`src/rtl/dotfeed_pkg.sv`:
```
// Shared types and constants for the dot-product feeder.
package dotfeed_pkg;

  localparam int unsigned LANES      = 28;
  localparam int unsigned ROWS       = 28;
  localparam int unsigned PIX_W      = 10;
  localparam int unsigned WGT_W      = 19;
  localparam int unsigned ACC_W      = 26;
  localparam int unsigned RESULT_LAT = 260;
  localparam int unsigned IDX_W      = 5;
  localparam int unsigned LAT_W      = 9;
  localparam int unsigned FCNT_W     = 16;

  typedef enum logic [1:0] {
    FILL = 2'd0,
    WAIT = 2'd1,
    DONE = 2'd2
  } state_t;

  typedef logic [IDX_W-1:0] lane_idx_t;
  typedef logic [IDX_W-1:0] row_idx_t;
  typedef logic [LAT_W-1:0] lat_cnt_t;

  // One accepted source beat.
  typedef struct packed {
    logic [PIX_W-1:0] pixel;
    logic [WGT_W-1:0] weight;
  } pair_t;

  localparam lane_idx_t LAST_LANE = lane_idx_t'(LANES - 1);
  localparam row_idx_t  LAST_ROW  = row_idx_t'(ROWS - 1);
  localparam lat_cnt_t  LAT_LOAD  = lat_cnt_t'(RESULT_LAT);

endpackage

```
`src/rtl/dotfeed_row_packer.sv`:
```
// Packs accepted (pixel, weight) pairs into a LANES-wide row; lane k lands at slice k.
module dotfeed_row_packer
  import dotfeed_pkg::*;
(
  input  logic                     clk,
  input  logic                     rst_n,
  input  logic                     accept,
  input  pair_t                    pair,
  output logic [LANES*PIX_W-1:0]   row_pixels,
  output logic [LANES*WGT_W-1:0]   row_weights,
  output logic                     row_load_c
);

  lane_idx_t                     lane_cnt;
  logic [(LANES-1)*PIX_W-1:0]    shadow_pix;
  logic [(LANES-1)*WGT_W-1:0]    shadow_wgt;

  // The final lane of a row goes straight to the output bus alongside the shadow.
  assign row_load_c = accept && (lane_cnt == LAST_LANE);

  // Shadow capture for lanes 0..LANES-2, full-row load on the last lane.
  always_ff @(posedge clk or negedge rst_n) begin
    if (!rst_n) begin
      lane_cnt    <= '0;
      shadow_pix  <= '0;
      shadow_wgt  <= '0;
      row_pixels  <= '0;
      row_weights <= '0;
    end else if (accept) begin
      if (row_load_c) begin
        lane_cnt    <= '0;
        row_pixels  <= {pair.pixel, shadow_pix};
        row_weights <= {pair.weight, shadow_wgt};
      end else begin
        lane_cnt <= lane_cnt + lane_idx_t'(1);
        shadow_pix[lane_cnt*PIX_W +: PIX_W] <= pair.pixel;
        shadow_wgt[lane_cnt*WGT_W +: WGT_W] <= pair.weight;
      end
    end
  end

endmodule

```
`src/rtl/dot_product_feeder.sv`:
```
// Streams (pixel, weight) pairs into 28-lane rows for DotProduct784, waits the
// engine latency after the last row and returns the result on valid/ready.
// Optional DOTFEED_STATS_EN adds a 16-bit completed-frame counter output.
module dot_product_feeder
  import dotfeed_pkg::*;
(
  input  logic                     clk,
  input  logic                     GlobalReset,
  input  logic                     in_valid,
  output logic                     in_ready,
  input  logic [PIX_W-1:0]         in_pixel,
  input  logic [WGT_W-1:0]         in_weight,
  output logic [LANES*PIX_W-1:0]   row_pixels,
  output logic [LANES*WGT_W-1:0]   row_weights,
  output logic                     row_valid,
  output logic                     frame_start,
  output logic                     row_last,
  input  logic [ACC_W-1:0]         value,
  output logic                     result_valid,
  input  logic                     result_ready,
  output logic [ACC_W-1:0]         result_data
`ifdef DOTFEED_STATS_EN
  ,
  output logic [FCNT_W-1:0]        frame_count
`endif
);

  state_t   state;
  row_idx_t row_cnt;
  lat_cnt_t lat_cnt;
  pair_t    in_pair;
  logic     accept_c;
  logic     row_load_c;

  assign in_pair  = '{pixel: in_pixel, weight: in_weight};
  assign accept_c = in_valid && in_ready;

  dotfeed_row_packer u_packer (
    .clk         (clk),
    .rst_n       (GlobalReset),
    .accept      (accept_c),
    .pair        (in_pair),
    .row_pixels  (row_pixels),
    .row_weights (row_weights),
    .row_load_c  (row_load_c)
  );

  // Frame sequencing: row strobes, engine latency wait and result handshake.
  always_ff @(posedge clk or negedge GlobalReset) begin
    if (!GlobalReset) begin
      state        <= FILL;
      in_ready     <= 1'b0;
      row_valid    <= 1'b0;
      frame_start  <= 1'b0;
      row_last     <= 1'b0;
      row_cnt      <= '0;
      lat_cnt      <= '0;
      result_valid <= 1'b0;
      result_data  <= '0;
    end else begin
      row_valid   <= row_load_c;
      frame_start <= row_load_c && (row_cnt == '0);
      row_last    <= row_load_c && (row_cnt == LAST_ROW);
      case (state)
        FILL: begin
          in_ready <= 1'b1;
          if (row_load_c) begin
            if (row_cnt == LAST_ROW) begin
              row_cnt  <= '0;
              lat_cnt  <= LAT_LOAD;
              in_ready <= 1'b0;
              state    <= WAIT;
            end else begin
              row_cnt <= row_cnt + row_idx_t'(1);
            end
          end
        end
        WAIT: begin
          in_ready <= 1'b0;
          if (lat_cnt == '0) begin
            result_data  <= value;
            result_valid <= 1'b1;
            state        <= DONE;
          end else begin
            lat_cnt <= lat_cnt - lat_cnt_t'(1);
          end
        end
        DONE: begin
          if (result_valid && result_ready) begin
            result_valid <= 1'b0;
            in_ready     <= 1'b1;
            state        <= FILL;
          end
        end
        default: begin
          state    <= FILL;
          in_ready <= 1'b0;
        end
      endcase
    end
  end

`ifdef DOTFEED_STATS_EN
  // Count completed result handshakes; wraps naturally at 16 bits.
  always_ff @(posedge clk or negedge GlobalReset) begin
    if (!GlobalReset) begin
      frame_count <= '0;
    end else if ((state == DONE) && result_valid && result_ready) begin
      frame_count <= frame_count + FCNT_W'(1);
    end
  end
`endif

endmodule

```
`config.mk`:
```
export PLATFORM = ihp-sg13g2
export DESIGN_NAME = dot_product_feeder
export DESIGN_NICKNAME = d
export VERILOG_FILES = /design/src/rtl/dotfeed_pkg.sv /design/src/rtl/dotfeed_row_packer.sv /design/src/rtl/dot_product_feeder.sv
export SDC_FILE = /design/constraint.sdc
export NUM_CORES = 2
export LEC_CHECK = 0
export BUFFER_PORTS_ARGS = -buffer_cell sg13g2_buf_2
export CORE_MARGIN = 22
export CORE_UTILIZATION = 25
export CTS_CLUSTER_SIZE = 7
export DETAILED_ROUTE_END_ITERATION = 6
export PLACE_DENSITY = 0.44
export SLEW_MARGIN = 10
export SYNTH_ARGS = -nofsm -noshare
export SYNTH_HDL_FRONTEND = slang
export SYNTH_SLANG_ARGS = --single-unit
```
`constraint.sdc`:
```
create_clock -name clk -period 1.59 [get_ports clk]
set_input_delay 0.159 -clock clk [delete_from_list [all_inputs] [get_ports clk]]
set_output_delay 0.159 -clock clk [all_outputs]
set_load 0.01 [all_outputs]
```
`ihp-sg13g2_excerpts/config.mk`:
```
# Some lines of ihp-sg13g2/config.mk
# A value set with ?= is a default, which the design's own settings replace.
export DONT_USE_CELLS += \
sg13g2_lgcp_1 \
sg13g2_sighold \
sg13g2_slgcp_1 \
sg13g2_dfrbp_2
export CORE_MARGIN ?= 17.5
export PLACE_DENSITY ?= 0.65
export MIN_ROUTING_LAYER    ?= Metal2
export MAX_ROUTING_LAYER    ?= Metal5
```
`ihp-sg13g2_excerpts/tech.lef`:
```
# Some lines of ihp-sg13g2/lef/sg13g2_tech.lef
LAYER Metal1
  TYPE ROUTING ;
  DIRECTION HORIZONTAL ;
  PITCH 0.42 ;
  WIDTH 0.16 ;
END Metal1
LAYER Metal2
  TYPE ROUTING ;
  DIRECTION VERTICAL ;
  PITCH 0.48 ;
  WIDTH 0.20 ;
END Metal2
LAYER Metal3
  TYPE ROUTING ;
  DIRECTION HORIZONTAL ;
  PITCH 0.42 ;
  WIDTH 0.20 ;
END Metal3
LAYER Metal4
  TYPE ROUTING ;
  DIRECTION VERTICAL ;
  PITCH 0.48 ;
  WIDTH 0.20 ;
END Metal4
LAYER Metal5
  TYPE ROUTING ;
  DIRECTION HORIZONTAL ;
  PITCH 0.42 ;
  WIDTH 0.20 ;
END Metal5
# Some lines of ihp-sg13g2/lef/sg13g2_stdcell.lef
SITE CoreSite
  CLASS CORE ;
  SIZE 0.48 BY 3.78 ;
END CoreSite
```
`ihp-sg13g2_excerpts/setRC.tcl`:
```
# Some lines of ihp-sg13g2/setRC.tcl
# kohm/um and pF/um, for estimates until the routed wires are extracted.
set_layer_rc -layer Metal2 -resistance 2.53519E-03 -capacitance 1.69121E-04
set_layer_rc -layer Metal3 -resistance 1.54329E-03 -capacitance 1.82832E-04
set_layer_rc -layer Metal4 -resistance 6.31424E-04 -capacitance 1.66454E-04
set_layer_rc -layer Metal5 -resistance 6.84051E-04 -capacitance 8.57431E-05
set_wire_rc -signal -resistance 2.07259E-03 -capacitance 1.73072E-04
set_wire_rc -clock -resistance 2.48603E-03 -capacitance 1.44812E-04
```
`ihp-sg13g2_excerpts/cells.lib`:
```
/* Excerpt of the cell library that the flow read, with its values unchanged. It holds, for a
   selection of cell families, the type with the most total area after synthesis. Some cells of the
   worst setup path after synthesis are included. Delay tables are given for some arcs of that path.
   Other cells, attributes and tables are omitted. */
/* ihp-sg13g2/lib/sg13g2_stdcell_typ_1p20V_25C.lib */
library (sg13g2_stdcell_typ_1p20V_25C) {
  delay_model : table_lookup;
  capacitive_load_unit (1,pf);
  leakage_power_unit : "1pW";
  time_unit : "1ns";
  voltage_unit : "1V";
  nom_temperature : 25;
  nom_voltage : 1.2;
  operating_conditions (sg13g2_stdcell_typ_1p20V_25C) {
    process : 1;
    temperature : 25;
    voltage : 1.2;
  }
  lu_table_template (TIMING_DELAY_7x7ds1) {
    variable_1 : input_net_transition;
    variable_2 : total_output_net_capacitance;
  }
  cell (sg13g2_buf_16) {
    area : 45.36;
    pin (X) {
      direction : "output";
      function : "A";
      timing () {
        related_pin : "A";
        timing_sense : positive_unate;
        timing_type : combinational;
        cell_rise (TIMING_DELAY_7x7ds1) {
          index_1 ("0.0186, 0.0966, 0.174, 0.3294, 0.6408, 1.263, 2.5074");
          index_2 ("0.001, 0.3744, 0.624, 1.0368, 1.728, 2.88, 4.8");
          values ( \
            "0.0559696, 0.129942, 0.174003, 0.246122, 0.366899, 0.567565, 0.901839", \
            "0.09361, 0.168776, 0.212744, 0.284899, 0.405533, 0.606663, 0.940961", \
            "0.118026, 0.195208, 0.238981, 0.311206, 0.431669, 0.632459, 0.966917", \
            "0.153532, 0.234971, 0.278392, 0.350112, 0.470125, 0.670778, 1.00496", \
            "0.20233, 0.294003, 0.336776, 0.408536, 0.527923, 0.72739, 1.06152", \
            "0.267844, 0.375442, 0.419163, 0.490642, 0.60992, 0.808407, 1.14129", \
            "0.357741, 0.487835, 0.534002, 0.609052, 0.728364, 0.926306, 1.25873" \
          );
        }
      }
    }
    pin (A) {
      direction : "input";
      capacitance : 0.0170499;
    }
  }
  cell (sg13g2_buf_2) {
    area : 9.072;
    cell_leakage_power : 181.545;
    pin (X) {
      direction : "output";
      function : "A";
    }
    pin (A) {
      direction : "input";
      capacitance : 0.00261926;
    }
  }
  cell (sg13g2_dfrbpq_1) {
    area : 48.9888;
    cell_leakage_power : 510.516;
    pin (Q) {
      direction : "output";
      function : "IQ";
    }
    pin (CLK) {
      direction : "input";
      capacitance : 0.00276968;
    }
    pin (D) {
      direction : "input";
      capacitance : 0.00141962;
    }
    pin (RESET_B) {
      direction : "input";
      capacitance : 0.00508666;
    }
    ff (IQ,IQN) {
      clear : "RESET_B'";
      clocked_on : "CLK";
      next_state : "D";
    }
  }
  cell (sg13g2_inv_1) {
    area : 5.4432;
    pin (Y) {
      direction : "output";
      function : "!(A)";
      timing () {
        related_pin : "A";
        timing_sense : negative_unate;
        timing_type : combinational;
        cell_rise (TIMING_DELAY_7x7ds1) {
          index_1 ("0.0186, 0.0966, 0.174, 0.3294, 0.6408, 1.263, 2.5074");
          index_2 ("0.001, 0.0234, 0.039, 0.0648, 0.108, 0.18, 0.3");
          values ( \
            "0.0205647, 0.0848969, 0.128137, 0.199515, 0.318905, 0.518173, 0.849492", \
            "0.0398334, 0.127379, 0.172342, 0.243951, 0.363448, 0.563548, 0.894211", \
            "0.0494593, 0.16103, 0.211237, 0.285953, 0.405855, 0.604919, 0.93662", \
            "0.06145, 0.213087, 0.276414, 0.363301, 0.491278, 0.693125, 1.02497", \
            "0.0755205, 0.288689, 0.374069, 0.487653, 0.64212, 0.86334, 1.20383", \
            "0.0904964, 0.386189, 0.508826, 0.663145, 0.869187, 1.1435, 1.52963", \
            "0.103076, 0.507299, 0.680755, 0.904929, 1.19043, 1.56201, 2.05537" \
          );
        }
      }
    }
    pin (A) {
      direction : "input";
      capacitance : 0.00286745;
    }
  }
  cell (sg13g2_mux2_1) {
    area : 18.144;
    cell_leakage_power : 246.339;
    pin (X) {
      direction : "output";
      function : "(!S*A0)+(S*A1)";
    }
    pin (A0) {
      direction : "input";
      capacitance : 0.00278055;
    }
    pin (A1) {
      direction : "input";
      capacitance : 0.00288461;
    }
    pin (S) {
      direction : "input";
      capacitance : 0.00505031;
    }
  }
  cell (sg13g2_nand2_1) {
    area : 7.2576;
    cell_leakage_power : 81.2456;
    pin (Y) {
      direction : "output";
      function : "!(A*B)";
    }
    pin (A) {
      direction : "input";
      capacitance : 0.00288593;
    }
    pin (B) {
      direction : "input";
      capacitance : 0.00297812;
    }
  }
  cell (sg13g2_o21ai_1) {
    area : 9.072;
    cell_leakage_power : 126.64;
    pin (Y) {
      direction : "output";
      function : "!((A1+A2)*B1)";
    }
    pin (A1) {
      direction : "input";
      capacitance : 0.00337155;
    }
    pin (A2) {
      direction : "input";
      capacitance : 0.0033406;
    }
    pin (B1) {
      direction : "input";
      capacitance : 0.00320963;
    }
  }
}
```
### Word level (Yosys, flattened, before mapping)

Index checks and enable logic that the tools add are counted.
Widths: inputs -> output; s select.

* register bits after elaboration: 1647
* latch bits: 0
* memory bits (writable): 0
* ROM bits: 0
* logic and storage cells: 72
* memories kept: 0

* add/subtract/negate cells: 5
* multipliers: 2
* div/mod/pow operators: 0
* $lt $le $gt $ge: 0
* equality and inequality tests: 9
* shift operators: 4
* muxes and demuxes: 20
* bitwise gates (word level): 1
* reduce and logical (&&, ||, !) cells: 17

Operator list (number)
* $bwmux 513: 1
* $shift 19x34->513 const A: 1
* $shiftx 19x34->513: 1
* $bwmux 270: 1
* $shift 10x34->270 const A: 1
* $shiftx 10x34->270: 1
* $neg 10->34: 1
* $neg 9->34: 1
* $mux 9: 3
* $pmux 9 s2: 1
* $add 5x1->5 const B: 2
* $eq 5x5->1 const B: 2
* $mul 5x5->10 const B: 1
* $mux 5: 2
* $ne 2x2->1 const B: 5
* $logic_not 9->1: 1
* $sub 9x1->9 const B: 1
* $mul 5x3->8 const B: 1
* $mux 2: 4
* $reduce_and 2->1: 4
* $reduce_and 4->1: 2
* $pmux 2 s3: 1
* $logic_and 1x1->1: 5
* $logic_not 5->1: 1
* 8 further kinds: 14

### Logic depth before layout (Yosys ltp)

* depth in word-level cells: 4
* mapped depth: 11
* gate-level depth less buffers: 6

### Cells and area by module

Synthesis repeated with hierarchy kept, for this count alone.

* cell total of the unflattened synthesis: 4809
* area, all modules: 119105.6 um2

By module, submodules not included
* dotfeed_row_packer: instances 1, cells each 4650, area each 115417.0 um2, seq. area each 78382.1 um2
* dot_product_feeder: instances 1, cells each 159, area each 3688.6 um2, seq. area each 2302.5 um2

### Worst setup path before layout

Ideal clock, no wire load.

* path kind: register to register
* start point: register u_packer.lane_cnt[0]
* end point: register u_packer.row_weights[485]
* library setup time: 0.122 ns
* data arrival time: 1.234 ns
* required time: 1.468 ns
* setup slack: 0.235 ns
* stages on the path, launching flop included: 11
* path buffers: 6
* period minus slack after synthesis: 1.355 ns
* cell sequence: dfrbpq_1 buf_8 buf_16 nand4_1 buf_4 or3_1 buf_4 inv_1 buf_4 buf_2 mux2_1

* cells in the longest elaborated chain, start to end: 3

Ends and longest elaborated chain
* start, declared: RTL line dotfeed_row_packer.sv:14 `lane_idx_t lane_cnt;`
* start signal, assigned: RTL line dotfeed_row_packer.sv:35 `lane_cnt <= lane_cnt + lane_idx_t'(1);`
* $eq 5x5->1: RTL line dotfeed_row_packer.sv:19 `assign row_load_c = accept && (lane_cnt == LAST_LANE);`
* $logic_and 1x1->1: RTL line dotfeed_row_packer.sv:19
* $reduce_and 2->1 (no source line)
* end signal, assigned: RTL line dotfeed_row_packer.sv:33 `row_weights <= {pair.weight, shadow_wgt};`
* end, declared: RTL line dotfeed_row_packer.sv:10 `output logic [LANES*WGT_W-1:0] row_weights,`

Every way passes these cells.
A chain may end at the register's enable or synchronous reset.

### Worst setup path after layout

* start point: register u_packer.lane_cnt[0]
* end point: register u_packer.shadow_pix[230]

* cells in the longest elaborated chain, start to end: 4

Ends and longest elaborated chain
* $mul 5x3->8 / $eq 5x5->1 (equally long branches): RTL line dotfeed_row_packer.sv:36, dotfeed_row_packer.sv:19
* $neg 9->34 / $logic_and 1x1->1 (equally long branches): RTL line dotfeed_row_packer.sv:36, dotfeed_row_packer.sv:19
* $shiftx 10x34->270, or another cell as far along: RTL line dotfeed_row_packer.sv:36 `shadow_pix[lane_cnt*PIX_W +: PIX_W] <= pair.pixel;`
* $bwmux 270 / $reduce_and 2->1 (equally long branches)
* end signal, assigned by index: RTL line dotfeed_row_packer.sv:36
* end, declared: RTL line dotfeed_row_packer.sv:15 `logic [(LANES-1)*PIX_W-1:0] shadow_pix;`

Parallel ways exist; a longest one is shown, timed or not.

### Use of the excerpt's cells after synthesis

Instances and area
* dfrbpq_1: number 1647, area 80684.6 um2
* mux2_1: number 894, area 16220.7 um2
* o21ai_1: number 721, area 6540.9 um2
* nand2_1: number 754, area 5472.2 um2
* buf_2: number 196, area 1778.1 um2
* inv_1: number 11, area 59.9 um2
* buf_16: number 1, area 45.4 um2
* other types (30): number 574, area 6199.1 um2
* total: number 4798, area 117000.9 um2

### Cell delays on the worst setup path before layout

Ideal clock, no wire load.

* path kind: register to register
* clock arrival at the launching flip-flop: 0.0000 ns

Arc by arc
* dfrbpq_1: arc CLK->Q, transitions rise->rise, input slew 0.0000 ns, fanout 1, load 0.0087 pF, cell delay 0.1698 ns
* buf_8: arc A->X, transitions rise->rise, input slew 0.0467 ns, fanout 4, load 0.0307 pF, cell delay 0.0812 ns
* buf_16: arc A->X, transitions rise->rise, input slew 0.0300 ns, fanout 10, load 0.0407 pF, cell delay 0.0693 ns
* nand4_1: arc B->Y, transitions rise->fall, input slew 0.0246 ns, fanout 1, load 0.0036 pF, cell delay 0.0935 ns
* buf_4: arc A->X, transitions fall->fall, input slew 0.0806 ns, fanout 7, load 0.0230 pF, cell delay 0.1076 ns
* or3_1: arc B->X, transitions fall->fall, input slew 0.0343 ns, fanout 1, load 0.0036 pF, cell delay 0.1423 ns
* buf_4: arc A->X, transitions fall->fall, input slew 0.0362 ns, fanout 8, load 0.0198 pF, cell delay 0.0840 ns
* inv_1: arc A->Y, transitions fall->rise, input slew 0.0306 ns, fanout 2, load 0.0065 pF, cell delay 0.0403 ns
* buf_4: arc A->X, transitions rise->rise, input slew 0.0367 ns, fanout 10, load 0.0437 pF, cell delay 0.1155 ns
* buf_2: arc A->X, transitions rise->rise, input slew 0.0601 ns, fanout 10, load 0.0510 pF, cell delay 0.1525 ns
* mux2_1: arc S->X, transitions rise->fall, input slew 0.1127 ns, fanout 1, load 0.0014 pF, cell delay 0.1777 ns

* data arrival time: 1.2336 ns
* required time: 1.4682 ns
* setup slack: 0.2346 ns

==> flow_metrics.py <==
metrics = {
    "sta": {
        "post-route-min-period_ns": 1.52,
        "max_fanout_violation_count": 1,
        "max_clock_freq_mhz": 659,
        "timing.final.hold_violations": 0,
        "timing.clock.skew_ns": 0.0155,
        "finalSetupViolations": 0,
        "timing_max_transition_violations_final": 0,
        "finalSetupTns_ns": 0,
        "worst_slew_pin_slew_ns": 0.302,
        "slew_headroom_pct": 87.9,
        "final.period_utilization_pct": 95.5,
        "final.setup.worst_slack_ns": 0.0720,
    },
    "final_layout": {
        "design_area_sq_mm": 0.152,
        "multi_input_area_sq_mm": 0.0319,
        "layout-drive-gt1-share_pct": 27.8,
        "fillerInstances": 29000,
        "syn_to_final_growth_pct": 29.7,
        "nets": 6869,
        "antenna_cells": 0,
        "area.sequential_sq_mm": 0.0807,
    },
    "setup_path": {
        "worst-endpoint-arrival_ns": 1.85,
        "cp.required_ns": 1.92,
        "worstSetupStartpoint": "u_packer.lane_cnt[0]",
        "setup.worst_path.start_class": "flip-flop",
        "r2r-start": "u_packer.lane_cnt[0]",
        "worstSetupEndpoint": "u_packer.shadow_pix[230]",
        "endpoint_kind": "flip-flop",
        "reg2regPathDepth": 11,
        "reg2reg_setup_slack_ns": 0.07,
        "criticalPathCategory": "flip-flop to flip-flop",
        "worstPathMaxFanout": 8,
        "regToRegEndpoint": "u_packer.shadow_pix[230]",
    },
    "logic_synthesis": {
        "synth.yosys.seq_area_share_pct": 69.0,
        "synthesis.area_sq_mm": 0.117,
        "synth.yosys.warnings": 1,
        "ys_dominant_reg_cell": "sg13g2_dfrbpq_1",
        "syn-mean-instance-area_sq_um": 24.4,
        "post_synth_num_cell_types": 37,
        "netlist_instances": 4798,
        "synth_nets": 4857,
        "register_bit_count_reported_by_yosys": 1647,
    },
    "clocking": {
        "clockRootBuffer": "sg13g2_buf_16",
        "cts-root-to-sink-buffers": 4,
        "clkTransAtPathRegs_ns": 0.03,
        "htree_levels": 6,
        "clock-sinks": 1647,
        "later_pin_clock_latency_in_the_skew_report_ns": 0.46,
        "cts_inserted_buffers": 317,
        "tritoncts_clock_tree": "built",
    },
    "place": {
        "gpl.final_weighted_congestion": 0.584,
        "buffer_ports.inserted": 901,
        "detailed_place_hpwl_mm": 279,
        "dpl_worst_slack_ns": -0.277,
        "placed_cell_area_sq_mm": 0.135,
    },
    "global_routing": {
        "first_global_vias": 46900,
        "grt_overflow_total": 0,
        "grtUsageTotal_pct": 8.13,
        "antenna_violations_before_repair": 4,
        "maximum_number_of_pins_on_one_net_before_global_route_repair": 17,
        "global_route_wire_length_before_repair_mm": 464,
    },
    "floorplanning": {
        "boundaryPins": 902,
        "floorplan.die.width_um": 728,
        "floorplan.initialDensity_pct": 25.1,
        "core_region_area_sq_mm": 0.465,
        "dieArea_sq_mm": 0.530,
        "vertical_die_dimension_um": 728,
        "core.rowCount": 180,
        "well_tap_count": 0,
    },
    "drt": {
        "antenna_violating_nets_post_route": 0,
        "wl_metal3_mm": 184,
        "via_per_inst": 6.24,
        "metal4RoutedLength_mm": 1.70,
        "postRouteWirelength_mm": 345,
        "avgRoutedWirePerCell_um": 50.5,
        "dr.first_iter.drc_count": 1640,
        "number_of_remaining_drc_errors": 0,
        "detail_route.wirelength.metal2_mm": 159,
        "drtPass1Iterations": 5,
        "vias": 42600,
    },
    "status": {
        "failed_checks": "fanout limit",
        "outcome": "finished with violations",
    },
    "min_path": {
        "hold_path.class": "primary input to flip-flop",
        "min_path_cells": 3,
    },
    "flow_run": {
        "maxCapViolations": 0,
    },
    "pwr": {
        "power_leakage_uw": 20.9,
        "vdd_drop_max_uv": 17800,
        "p_per_area_mw_per_mm2": 948,
        "totalPowerFinal_uw": 144000,
    },
}
==> where the power goes <==
part	switching, uW	internal [uW]	total (uW)
Combinational	12500	10000	22500
Clock	14400	30900	45300
Sequential	5410	70700	76100
Total	32300	112000	144000
==> timing repair <==
action	CTS	global route
endpoints found under the setup margin	175	546
setup buffers	5	12
pin swaps	3	15
endpoints found under the hold margin	150	0
hold buffers	58	0
resized for setup	6	61
==> worst min path at each step <==
stage | end | start
2_1_floorplan | frame_start | GlobalReset
3_3_place_gp | u_packer.shadow_wgt[290] | u_packer.shadow_wgt[290]
3_5_place_dp | u_packer.shadow_wgt[434] | u_packer.shadow_wgt[434]
4_1_cts | result_data[4] | value[4]
5_1_grt | result_data[4] | value[4]
6_report | result_data[9] | value[9]
==> per-stage QoR <==
| step | cells | util, % | hold WS (ns) |
|---|---|---|---|
| 4_1_cts | 6818 | 32.5 | 0.0500 |
| 2_1_floorplan | 4798 | - | 0.256 |
| 5_1_grt | 6830 | 32.6 | 0.0789 |
| 6_report | 6830 | 32.6 | 0.257 |
| 3_5_place_dp | 6416 | 29.0 | 0.275 |
| 3_3_place_gp | 6413 | 29.0 | 0.270 |
==> state kept, by name, indices dropped and copies added (netlist names), 2 cells and up <==
| name | count |
|---|---|
| u_packer.shadow_wgt | 513 |
| lat_cnt | 9 |
| result_data | 26 |
| u_packer.lane_cnt | 5 |
| u_packer.shadow_pix | 270 |
| row_cnt | 5 |
| u_packer.row_weights | 532 |
| state | 2 |
| u_packer.row_pixels | 280 |
==> synthesized netlist by cell type, types with 28 or more instances <==
cell	n	area [sq um]
sg13g2_nor2_1	30	218
sg13g2_dfrbpq_1	1647	80700
sg13g2_buf_2	196	1780
sg13g2_nor4_1	39	425
sg13g2_a21o_1	68	864
sg13g2_buf_4	113	1640
sg13g2_nand2_1	754	5470
sg13g2_nor3_1	28	254
sg13g2_mux2_1	894	16200
sg13g2_buf_1	119	864
sg13g2_o21ai_1	721	6540
==> critical path, cell delays in order, from the launching register on <==
cell and delay, ns:
sg13g2_dfrbpq_2 0.19, sg13g2_buf_8 0.09, sg13g2_xnor2_1 0.10, sg13g2_o21ai_1 0.20, sg13g2_xnor2_1 0.14, sg13g2_buf_4 0.15, sg13g2_buf_8 0.09, sg13g2_nor2_1 0.04
sg13g2_a22oi_1 0.11, sg13g2_buf_2 0.12, sg13g2_buf_2 0.11, sg13g2_o21ai_1 0.07
==> metal layers <==
layer   global-route usage, %  part of all wire, %  vias up
Metal5                 0.0251                 0.11        -
Metal4                 0.0138                 0.49       10
Metal3                   15.9                   53      288
Metal2                   16.5                   46    20400
Metal1                      -                    -    21900
==> placed cells by master (no fill, tap or decap), types with 6 or more instances in the layout <==
master	synthesis	layout
sg13g2_dfrbpq_1	1647	1641
sg13g2_buf_2	196	1110
sg13g2_mux2_1	894	894
sg13g2_nand2_1	754	740
sg13g2_o21ai_1	721	721
sg13g2_buf_1	119	570
sg13g2_buf_16	1	379
sg13g2_buf_8	8	179
sg13g2_buf_4	113	172
sg13g2_a21o_1	68	67
sg13g2_dlygate4sd3_1	0	58
sg13g2_nor4_1	39	34
sg13g2_nor3_1	28	28
sg13g2_nor2_1	30	24
sg13g2_nand3_1	21	21
sg13g2_nand2_2	6	20
sg13g2_and2_1	21	20
sg13g2_a22oi_1	18	18
sg13g2_a21oi_1	19	17
sg13g2_nand2b_1	18	16
sg13g2_or2_1	13	13
sg13g2_inv_1	11	11
sg13g2_nor2_2	4	10
sg13g2_nor2b_1	13	10
sg13g2_xnor2_1	10	10
sg13g2_nor4_2	1	6
sg13g2_dfrbpq_2	0	6
==> cell families after synthesis <==
| kind of cell | Yosys count | synth area share, % |
|---|---|---|
| compound gates | 831 | 6.70 |
| xor+xnor | 12 | 0.149 |
| mux | 894 | 13.9 |
| simple gates | 964 | 6.40 |
| flops | 1647 | 69.0 |
| buf+inv | 450 | 3.92 |
==> final cells by class <==
cell class	count	share of cell area, %
timing repair buffer	2130	15.7
inverter	13	0.0490
multi-input combinational	2701	21.0
clock buffer	338	10.1
clock inverter	1	0.00478
sequential	1647	53.2
(Power assumes the default switching activity.)
